File: config.mk
export PLATFORM = asap7
export DESIGN_NAME = fp_int_multiplier
export DESIGN_NICKNAME = d
export VERILOG_FILES = /design/src/rtl/fp_int_multiplier.sv
export SDC_FILE = /design/constraint.sdc
export NUM_CORES = 1
export LEC_CHECK = 0
export ABC_AREA = 1
export BUFFER_PORTS_ARGS = -buffer_cell BUFx2_ASAP7_75t_R
export CAP_MARGIN = 25
export CORE_MARGIN = 1.2
export CORE_UTILIZATION = 30
export CORNER = BC
export CTS_CLUSTER_DIAMETER = 50
export CTS_CLUSTER_SIZE = 14
export DETAILED_ROUTE_END_ITERATION = 10
export PLACE_DENSITY = 0.5
export SYNTH_ARGS = -nofsm -noshare
export SYNTH_HDL_FRONTEND = slang
export SYNTH_SLANG_ARGS = --single-unit
File: constraint.sdc
# times in ps, capacitances in fF
create_clock -name clk -period 390 [get_ports clk]
set_clock_uncertainty 20 [all_clocks]
set_input_delay 97.5 -clock clk [delete_from_list [all_inputs] [get_ports clk]]
set_output_delay 97.5 -clock clk [all_outputs]
set_load 1 [all_outputs]
File: src/rtl/fp_int_multiplier.sv
// fp_int_multiplier: radix-2 shift-add 32x32 MULT/MULTU writing a 64-bit product to the FP register file
module fp_int_multiplier #(
    parameter int WIDTH = 32
) (
    input  logic               clk,
    input  logic               reset,
    input  logic               start,
    input  logic               signed_op,
    input  logic [WIDTH-1:0]   opA,
    input  logic [WIDTH-1:0]   opB,
    input  logic [4:0]         rd,
    input  logic               flush,
    output logic               busy,
    output logic               regWr,
    output logic [4:0]         rW,
    output logic [2*WIDTH-1:0] busW
);
    localparam int CW = $clog2(WIDTH);
    typedef enum logic [1:0] {IDLE, RUN, DONE} state_t;
    state_t             state_q, state_d;
    logic [2*WIDTH-1:0] acc_q, acc_d, busw_q, busw_d;
    logic [WIDTH-1:0]   mcand_q, mcand_d, mplr_q, mplr_d, mag_a, mag_b;
    logic [CW-1:0]      count_q, count_d;
    logic               sign_q, sign_d, reg_wr_q, reg_wr_d;
    logic [4:0]         rd_q, rd_d, rw_q, rw_d;
    logic [WIDTH:0]     sum;
    // Operand magnitudes; the most negative value maps to 2^(WIDTH-1), which still fits unsigned
    always_comb begin
        mag_a = (signed_op & opA[WIDTH-1]) ? -opA : opA;
        mag_b = (signed_op & opB[WIDTH-1]) ? -opB : opB;
    end
    // Next-state: accept, one multiplier bit retired per RUN cycle, sign fix-up and write in DONE
    always_comb begin
        state_d  = state_q;
        acc_d    = acc_q;
        mcand_d  = mcand_q;
        mplr_d   = mplr_q;
        count_d  = count_q;
        sign_d   = sign_q;
        rd_d     = rd_q;
        reg_wr_d = 1'b0;
        rw_d     = rw_q;
        busw_d   = busw_q;
        sum      = {1'b0, acc_q[2*WIDTH-1:WIDTH]} + {1'b0, mplr_q[0] ? mcand_q : '0};
        case (state_q)
            IDLE: if (start && !flush) begin
                state_d = RUN;
                acc_d   = '0;
                mcand_d = mag_a;
                mplr_d  = mag_b;
                count_d = '0;
                sign_d  = signed_op & (opA[WIDTH-1] ^ opB[WIDTH-1]);
                rd_d    = rd;
            end
            RUN: if (flush) begin
                state_d = IDLE;
            end else begin
                acc_d   = {sum, acc_q[WIDTH-1:1]};
                mplr_d  = mplr_q >> 1;
                count_d = count_q + 1'b1;
                state_d = (count_q == CW'(WIDTH-1)) ? DONE : RUN;
            end
            DONE: begin
                state_d = IDLE;
                if (!flush) begin
                    reg_wr_d = (rd_q != 5'd0);
                    rw_d     = rd_q;
                    busw_d   = sign_q ? -acc_q : acc_q;
                end
            end
            default: state_d = IDLE;
        endcase
    end
    // State and datapath registers with synchronous reset
    always_ff @(posedge clk) begin
        if (reset) begin
            state_q  <= IDLE;
            acc_q    <= '0;
            mcand_q  <= '0;
            mplr_q   <= '0;
            count_q  <= '0;
            sign_q   <= 1'b0;
            rd_q     <= '0;
            reg_wr_q <= 1'b0;
            rw_q     <= '0;
            busw_q   <= '0;
        end else begin
            state_q  <= state_d;
            acc_q    <= acc_d;
            mcand_q  <= mcand_d;
            mplr_q   <= mplr_d;
            count_q  <= count_d;
            sign_q   <= sign_d;
            rd_q     <= rd_d;
            reg_wr_q <= reg_wr_d;
            rw_q     <= rw_d;
            busw_q   <= busw_d;
        end
    end
    assign busy  = (state_q != IDLE);
    assign regWr = reg_wr_q;
    assign rW    = rw_q;
    assign busW  = busw_q;
endmodule

==> impl_metrics.tcl, run 1 <==
set metrics [dict create \
    viasPerCell 7.22 \
    clock_latency_ps 68 \
    ys_top_cells_by_area "DFFHQNx1 25%, AOI21x1 11%, XOR2x2 7.9%" \
    finalNetCount 2258 \
    syn_inst 2086 \
    end_kind "register" \
    clock-root-buffer "BUFx8" \
    syn_nets 2161 \
    grt_start_max_net_pins 73 \
    p_leak_nw 174 \
    postCtsHoldBufs 0 \
    m4_length_um 420 \
    firstDrtPassIters 4 \
    htreeDepth 1 \
    r2r-end "acc_q[63]$_SDFFE_PP0P_" \
    ant_nets 0 \
    worst-r2r-setup-slack_ps 58 \
    gp_congestion 0.576 \
    yosys_warnings 1 \
    crit_fanout 10 \
    chipHeight_um 30.8 \
    cap_violations 0 \
    instances_no_fill 2445 \
    slew_viol_final 0 \
    synth_common_cells "314 x INVx1, 232 x AOI21x1, 211 x DFFHQNx1" \
    slew_headroom 0.531 \
    rsz0062_at_grt "no" \
    synth-async-reset-ratio 0 \
    cts-buffers-inserted 19 \
    dr_wl_m3_mm 2.89 \
    path_class "register to register" \
    yosysMostFrequentCell "INVx1" \
    placedCellCount 2423 \
    wl_per_cell_um 2.54 \
    fin_crit_ps 332 \
    wl_m2_mm 2.75 \
    cts_max_path_buffers 3 \
    required_ps 422 \
    rr_worst_depth 14 \
    grt.total_usage 0.0781 \
    crit_arrival_ps 363 \
    critPathLaunchType "register" \
    n_antenna_cell 0 \
    crit_start "mplr_q[0]$_SDFFE_PP0P_" \
    pin_count 145 \
    drt-initial-drc-count 279 \
    regToRegStartpoint "mplr_q[0]$_SDFFE_PP0P_" \
    vias 17653 \
    ctsResizeCount 0 \
    wl_mm 6.21 \
    cts_tree "built" \
    coreArea_sq_um 795 \
    num-fill-cells 3897 \
    yosysTopAreaCell "DFFHQNx1" \
    min_path_type "register to register" \
    drive_gt1_frac 0.280 \
    area_growth_pct 7.99 \
    run_status "finished clean" \
    cpPeakStageDelay_ps 64 \
    synth-main-ff-cell "DFFHQNx1" \
    finalHoldViolCount 0 \
    holdWs_ps 21.3 \
    io_buffers 144 \
    grt_overflow 0 \
    cpMostUsedCell "NAND2x1" \
    period_share 0.851 \
    synth-seq-cells 211 \
    max_freq_ghz 3.01 \
    drc_errors 0 \
    cts.sink_count 211 \
    initial_core_util 0.304 \
    crit_chain "NOR2x1 -> NAND2x1 -> INVx1 -> FAx1 -> INVx1 -> AOI211x1 -> NOR2x1 -> NAND2x1 -> NAND2x1 -> NAND2x2 -> NAND2x2 -> AND2x2 -> OAI21x1 -> AOI21x1" \
    setup-tns-final_ps 0 \
    crit_end "acc_q[63]$_SDFFE_PP0P_" \
    setup_violations 0 \
    power_density_mw_per_mm2 7400 \
    grt_pass1_wl_mm 9.28 \
    cts.reportedPaths.clkPinSlew_ps 11 \
    cts_setup_buffers 0 \
    slowest_stage "DFFHQNx2" \
    dieArea_sq_um 946 \
    dp_hpwl_mm 4.93 \
    tightestPinTransition_ps 150 \
    ys_types 37 \
    grt_pass1_vias 16034 \
    yosysTopAreaCellShare 0.255 \
    seq_area_frac_synth 0.255 \
    vdd.ir_drop.worst_v 0.00348 \
    syn_area_sq_um 241 \
    die_w_um 30.8 \
    rows 104 \
    synth_area_per_cell_sq_um 0.116 \
]
[stage by stage]
step / setup WS (ps) / util / area, sq um / power (mW)
3_3_place_gp: 42.3 / 0.320 / 254 / 1.20
2_1_floorplan: 79.0 / - / 241 / 1.15
3_5_place_dp: 40.4 / 0.320 / 254 / 1.20
6_report: 58.3 / 0.328 / 261 / 1.93
5_1_grt: 42.6 / 0.328 / 261 / 1.98
4_1_cts: 61.4 / 0.328 / 261 / 1.95
[final cells by class]
class | instances | area (sq um) | share of cell area
Clock inverter | 1 | 0.350 | 0.00134
Multi-Input combinational cell | 1462 | 158 | 0.607
Clock buffer | 21 | 5.80 | 0.0223
Sequential cell | 211 | 61.5 | 0.236
Tap cell | 261 | 7.61 | 0.0292
Timing Repair Buffer | 173 | 13.3 | 0.0512
Inverter | 316 | 13.9 | 0.0533
[kinds of logic (layout without fill, tap and decap cells)]
logic type / Yosys count / after routing / synth area share
simple gates: 621 / 621 / 0.250
fa+ha+maj: 1 / 1 / 0.000846
xor+xnor: 130 / 130 / 0.0864
compound gates: 710 / 710 / 0.317
flops: 211 / 211 / 0.255
buf+inv: 413 / 511 / 0.0902
[how the worst min path moves through the flow]
stage,end,slack [ps],cells after the start,start
floorplan,busW[63]$_SDFFE_PP0P_,19,2,acc_q[63]$_SDFFE_PP0P_
global placement,count_q[1]$_SDFFE_PP0P_,21,1,count_q[1]$_SDFFE_PP0P_
detailed placement,mplr_q[7]$_SDFFE_PP0P_,20,1,mplr_q[7]$_SDFFE_PP0P_
CTS,mcand_q[22]$_SDFFE_PP0P_,21,3,opA[22]
global route,count_q[1]$_SDFFE_PP0P_,22,1,count_q[1]$_SDFFE_PP0P_
finish,count_q[1]$_SDFFE_PP0P_,21,1,count_q[1]$_SDFFE_PP0P_
[power by group]
group	total, mW	switching, mW	internal [mW]
sequential	0.874	0.0222	0.851
clock	0.748	0.329	0.419
combinational	0.306	0.183	0.123
[placed cells by master (no fill, tap or decap), types with 15 or more instances in the layout]
| master | synthesis | final |
|---|---|---|
| NOR2x1 | 154 | 153 |
| NAND2x2 | 15 | 15 |
| AND3x1 | 49 | 49 |
| BUFx2 | 91 | 145 |
| AO32x1 | 33 | 33 |
| AO21x1 | 191 | 191 |
| AOI21x1 | 232 | 232 |
| BUFx3 | 1 | 25 |
| BUFx16f | 0 | 16 |
| XOR2x2 | 119 | 119 |
| NOR2x2 | 27 | 28 |
| NAND2x1 | 188 | 188 |
| INVx1 | 314 | 312 |
| AND2x2 | 104 | 104 |
| NAND3x1 | 21 | 21 |
| DFFHQNx1 | 211 | 210 |
| OA21x2 | 116 | 116 |
| NOR3x1 | 22 | 22 |
| OAI21x1 | 119 | 119 |
[worst max-delay path: cells and delay by family, from the launching register on]
kind / cells / cell delay, ps
fa+ha+maj: 1 / 19
compound gates: 3 / 43
buf+inv: 2 / 28
simple gates: 8 / 140
flops: 1 / 64
[flip-flops by register name, summed over array words and instances (netlist names)]
register  cells
acc_q        64
busW         64
count_q       5
mcand_q      32
mplr_q       32
rW            5
rd_q          5
regWr         1
sign_q        1
state_q       2
[metal layers]
metal / track usage / vias to the layer above / part of all wire
M2: 0.194 / 9827 / 0.44
M7: 0 / - / 0
M4: 0.0172 / 101 / 0.068
M6: 0 / 0 / 0
M1: - / 6990 / -
M5: 0.0127 / 0 / 0.024
M3: 0.154 / 735 / 0.47
(Power assumes the default switching activity.)
==> inputs of run 2 (changes only) <==
CORE_MARGIN = 1   (was 1.2)
CTS_CLUSTER_SIZE = 28   (was 14)
==> run 2 against run 1 <==
  * Sequential power is 1% lower
  * Via count is 0.48% lower
  * Largest cell class unchanged
  * Global-route usage hardly changed
  * Critical path depth is 2 lower
  * Largest power group unchanged
  * Utilization is 0.29 points lower
==> impl_metrics.tcl, run 2 (synthesis results as in run 1) <==
set metrics [dict create \
    run_status "finished clean" \
    cts_max_path_buffers 3 \
    path_buf_inv 2 \
    p_seq_frac 0.509 \
    finalHoldViolCount 0 \
    dieArea_sq_um 922 \
    grt_overflow 0 \
    rr_worst_depth 12 \
    p_sw_mw 0.495 \
    io_buffers 144 \
    power_density_mw_per_mm2 6560 \
    rows 104 \
    cts.sink_count 211 \
    r2r-end "acc_q[62]$_SDFFE_PP0P_" \
    cts-buffers-inserted 11 \
    min_path_cells 2 \
    setup_violations 0 \
    comb_power_share 0.182 \
    slew_viol_final 0 \
    holdWs_ps 20.8 \
    crit_chain "BUFx6f -> BUFx6f -> NOR2x2 -> XOR2x2 -> NOR2x1 -> AOI21x1 -> OAI21x1 -> AOI21x1 -> OAI21x1 -> AOI21x1 -> NAND2x1 -> AOI21x1" \
    path_class "register to register" \
    wl_per_cell_um 2.48 \
    clock-root-buffer "BUFx8" \
    drive_gt1_frac 0.277 \
    max_freq_ghz 3.06 \
    setup_slack_ps 63.0 \
    p_clk_frac 0.309 \
    htreeDepth 1 \
    drt-initial-drc-count 274 \
    netSwitchingFraction 0.292 \
    area_growth_pct 7.04 \
    cts_setup_buffers 0 \
    total_power_mw 1.70 \
    postCtsHoldBufs 0 \
    cts.reportedPaths.clkPinSlew_ps 18 \
    critPathLaunchType "register" \
    coreArea_sq_um 795 \
    vias 17568 \
    required_ps 419 \
    cpMostUsedCell "AOI21x1" \
    cpPeakStageDelay_ps 46 \
    worst-r2r-setup-slack_ps 63 \
    fin_crit_ps 327 \
    regToRegStartpoint "mplr_q[0]$_SDFFE_PP0P_" \
    grt.total_usage 0.0781 \
    post-place-ws_ps 39.1 \
    final_cell_mix "312 x INVx1, 232 x AOI21x1, 210 x DFFHQNx1, 191 x AO21x1, 188 x NAND2x1" \
    vdd.ir_drop.worst_v 0.00356 \
    crit_arrival_ps 356 \
    firstDrtPassIters 3 \
    tightestPinTransition_ps 199 \
    hp-start "acc_q[63]$_SDFFE_PP0P_" \
    die_w_um 30.4 \
    gp_congestion 0.574 \
    initial_core_util 0.304 \
    drc_errors 0 \
    grt_start_max_net_pins 112 \
    p_leak_nw 171 \
    clock_latency_ps 65 \
    internal_power_mw 1.20 \
    dp_hpwl_mm 4.80 \
    wl_mm 6.05 \
    rsz0062_at_grt "no" \
    n_antenna_cell 0 \
    final_common_cell "INVx1" \
    slew_headroom 0.378 \
    ctsResizeCount 0 \
    chipHeight_um 30.4 \
    cap_violations 0 \
    min_path_type "register to register" \
    period_share 0.838 \
    ant_nets 0 \
    grt_pass1_wl_mm 9.17 \
    end_kind "register" \
    cts_tree "built" \
    crit_fanout 23 \
    path_delay_family "compound AO/OA/AOI/OAI gates" \
    grt_pass1_vias 16033 \
    slowest_stage "DFFHQNx2" \
    setup-tns-final_ps 0 \
    viasPerCell 7.21 \
    min_to "busW[63]$_SDFFE_PP0P_" \
    pin_count 145 \
    finalNetCount 2250 \
]
run 2: cell count changes in the layout (fill, tap and decap cells not counted):
cell / before / now
BUFx16f: 16 / 8
BUFx2: 145 / 144
BUFx3: 25 / 20
BUFx6f: 5 / 10
CKINVDCx10: 1 / 0
CKINVDCx9p33: 0 / 1
run 2: worst max path at each step:
stage                           start                       end  slack [ps]  depth (start not counted)
4_1_cts        mplr_q[0]$_SDFFE_PP0P_    acc_q[62]$_SDFFE_PP0P_          65                         12
5_1_grt        mplr_q[0]$_SDFFE_PP0P_    acc_q[62]$_SDFFE_PP0P_          51                         12
6_report       mplr_q[0]$_SDFFE_PP0P_    acc_q[62]$_SDFFE_PP0P_          63                         12
2_1_floorplan  mplr_q[0]$_SDFFE_PP0P_    acc_q[63]$_SDFFE_PP0P_          79                         16
3_3_place_gp                   opA[0]  mcand_q[28]$_SDFFE_PP0P_          41                         13
3_5_place_dp                   opA[0]  mcand_q[24]$_SDFFE_PP0P_          39                         12
run 2: metrics by stage:
step / std cells / cell area [sq um] / util
floorplan: 2086 / 241 / -
global placement: 2423 / 255 / 0.321
detailed placement: 2423 / 255 / 0.321
CTS: 2436 / 258 / 0.325
global route: 2436 / 258 / 0.325
finish: 2436 / 258 / 0.325
run 2: power groups by stage:
stage / Combinational (mW) / Clock [mW] / Sequential (mW)
floorplan: 0.262 / 0 / 0.890
global placement: 0.308 / 0 / 0.894
detailed placement: 0.309 / 0 / 0.895
CTS: 0.310 / 0.535 / 0.866
global route: 0.324 / 0.556 / 0.864
finish: 0.308 / 0.524 / 0.864
run 2: area by class of cell:
cell class                      instances  area (sq um)
Clock buffer                           12          3.16
Clock inverter                          1         0.408
Fill cell                            3895           536
Inverter                              316          13.9
Multi-Input combinational cell       1462           158
Sequential cell                       211          61.5
Tap cell                              261          7.61
Timing Repair Buffer                  173          13.6
run 2: per-layer routing:
metal / global-route usage / wire length [um]
M2: 0.197 / 2710
M3: 0.152 / 2810
M4: 0.0155 / 382
M5: 0.0136 / 137
M6: 0 / 2
M7: 0 / 0
run 2: worst min-delay path, cell delays in order, from the launching register on:
cell and delay [ps]:
DFFHQNx1 40, OAI21x1 8, AOI21x1 7
==> inputs of run 3 (changes only) <==
ABC_AREA = 0   (was 1)
clock period = 313 ps   (was 390 ps; I/O delays follow)
==> run 3 against run 2 <==
  * The run now ends with negative setup slack unresolved
  * Hold slack got worse by 5.6 ps
  * Via count decreased by 4.6%
  * Sequential share of layout area rose by 0.42 points
  * Largest cell class unchanged
  * Power is 25% higher
==> impl_metrics.tcl, run 3 <==
set metrics [dict create \
    synth-seq-cells 211 \
    syn_inst 1791 \
    slew_headroom 0.627 \
    yosysTopAreaCellShare 0.279 \
    pin_count 145 \
    wl_per_cell_um 2.36 \
    coreArea_sq_um 730 \
    fin_crit_ps 326 \
    yosysTopAreaCell "DFFHQNx1" \
    clock_latency_ps 63 \
    violations "negative setup slack" \
    setup_violations 12 \
    period_share 1.04 \
    viasPerCell 7.39 \
    cts_max_path_buffers 3 \
    crit_fanout 5 \
    dr_wl_m3_mm 2.47 \
    p_leak_nw 191 \
    htreeDepth 1 \
    path_class "register to register" \
    wl_mm 5.35 \
    cts-buffers-inserted 11 \
    run_status "finished with violations" \
    yosysMostFrequentCell "DFFHQNx1" \
    regToRegStartpoint "mplr_q[0]$_SDFFE_PP0P_" \
    rsz0062_at_grt "yes" \
    gp_congestion 0.578 \
    die_w_um 29.1 \
    synth-async-reset-ratio 0 \
    clock-root-buffer "BUFx8" \
    r2r-end "acc_q[61]$_SDFFE_PP0P_" \
    final_common_cell "DFFHQNx1" \
    finalNetCount 2088 \
    grt_pass1_vias 15191 \
    total_power_mw 2.11 \
    m4_length_um 315 \
    rr_worst_depth 12 \
    num-fill-cells 3554 \
    max_freq_ghz 3.07 \
    critPathLaunchType "register" \
    post_dp_cell_area_sq_um 248 \
    crit_end "acc_q[61]$_SDFFE_PP0P_" \
    slew_viol_final 0 \
    end_kind "register" \
    cap_violations 0 \
    chipHeight_um 29.1 \
    ys_top_cells_by_area "DFFHQNx1 28%, XNOR2x2 8.1%, OA211x2 6.0%" \
    crit_start "mplr_q[0]$_SDFFE_PP0P_" \
    grt_pass1_wl_mm 8.21 \
    ant_nets 0 \
    grt_start_max_net_pins 69 \
    power_density_mw_per_mm2 8320 \
    wl_m2_mm 2.48 \
    worst-r2r-setup-slack_ps -13 \
    synth-main-ff-cell "DFFHQNx1" \
    dp_hpwl_mm 4.16 \
    cts_tree "built" \
    firstDrtPassIters 6 \
    crit_arrival_ps 360 \
    initial_core_util 0.302 \
    required_ps 346 \
    synth_common_cells "211 x DFFHQNx1, 168 x BUFx2, 130 x INVx1" \
    n_antenna_cell 0 \
    min_path_type "input port to register" \
    drt-initial-drc-count 365 \
    syn_nets 1866 \
    final_area_sq_um 254 \
    grt.total_usage 0.0733 \
    cts.reportedPaths.clkPinSlew_ps 20 \
    seq_area_frac_synth 0.279 \
    finalHoldViolCount 0 \
    grt_overflow 0 \
    vdd.ir_drop.worst_v 0.00679 \
    ys_types 42 \
    area_growth_pct 15.1 \
    postCtsHoldBufs 0 \
    rows 100 \
    setup_slack_ps -13.2 \
    io_buffers 144 \
    yosys_warnings 1 \
    drc_errors 0 \
    syn_area_sq_um 221 \
    vias 16754 \
    synth_area_per_cell_sq_um 0.123 \
    tightestPinTransition_ps 119 \
    dieArea_sq_um 848 \
    drive_gt1_frac 0.473 \
    cts.sink_count 211 \
    final_cell_mix "207 x DFFHQNx1, 203 x BUFx3, 147 x BUFx2, 129 x INVx1, 124 x NAND2x1" \
]
==> run 3: changes by cell type after synthesis, sizes merged, moves of 25 or more <==
cell,before,now
NAND2,203,125
OR3,2,104
OR2,13,38
INV,316,130
AO21,191,100
OA211,3,113
XNOR2,11,112
OAI22,1,39
OA21,116,79
BUF,97,171
AOI21,232,41
OAI21,119,47
NOR2,181,76
XOR2,119,51
==> run 3: what timing repair did <==
action	4_1_cts	5_1_grt
endpoints found under the setup margin	16	25
gates resized for setup	10	7
gates cloned	0	2
setup buffers	6	9
pin swaps	6	10
==> run 3: report_power, final <==
group / total (mW) / switching (mW) / internal, mW
registers: 1.08 / 0.0359 / 1.05
logic: 0.373 / 0.179 / 0.194
clock network: 0.656 / 0.360 / 0.296
==> run 3: routing by layer <==
metal,track usage,share of wire,vias up
M7,0,0,-
M6,0,0,0
M5,0.00865,0.017,0
M4,0.0143,0.059,72
M3,0.143,0.46,640
M2,0.191,0.46,9383
M1,-,-,6659
==> run 3: area by class of cell <==
cell class | count | area, sq um | share of cell area
multi-input combinational | 1279 | 142 | 0.559
sequential | 211 | 61.6 | 0.242
timing repair buffer | 380 | 33.7 | 0.133
tap | 251 | 7.32 | 0.0288
inverter | 130 | 5.72 | 0.0225
clock buffer | 14 | 3.31 | 0.0130
clock inverter | 1 | 0.408 | 0.00161
==> run 3: cells by family after synthesis <==
kind of cell	share of synthesized area
buffers and inverters	0.0825
adders and majority gates	0.0110
xor gates and xnor gates	0.119
and+or+nand+nor	0.253
DFF	0.279
AOI/OAI and AO/OA	0.256
==> run 3: per-stage QoR <==
stage	utilization	TNS [ps]	hold WS [ps]	instances	worst slack (ps)
floorplan	-	-1478	18.9	1791	-80.2
global placement	0.339	-1141	20.1	2234	-56.9
detailed placement	0.339	-1168	20.4	2234	-55.6
CTS	0.346	-44.0	11.7	2255	-10.4
global route	0.348	-168	11.2	2266	-19.0
finish	0.348	-74.4	15.2	2266	-13.2
==> run 3: how the worst min path moves through the flow <==
stage | startpoint | end | depth (start not counted)
final | rd[1] | rd_q[1]$_SDFFE_PP0P_ | 2
after detailed placement | mplr_q[9]$_SDFFE_PP0P_ | mplr_q[9]$_SDFFE_PP0P_ | 1
after global placement | mplr_q[9]$_SDFFE_PP0P_ | mplr_q[9]$_SDFFE_PP0P_ | 1
after CTS | rd[4] | rd_q[4]$_SDFFE_PP0P_ | 2
after global routing | rd[1] | rd_q[1]$_SDFFE_PP0P_ | 2
after floorplan | mplr_q[9]$_SDFFE_PP0P_ | mplr_q[9]$_SDFFE_PP0P_ | 1
==> run 3: critical path, cell delays in order (launching register included) <==
cell,delay (ps)
DFFHQNx2,48
BUFx6f,18
NOR3x2,12
FAx1,26
AO21x1,21
AO221x1,24
AO21x1,19
AO211x2,21
OA211x2,26
OA21x2,21
OR4x1,30
OAI21x1,7
OA21x2,17
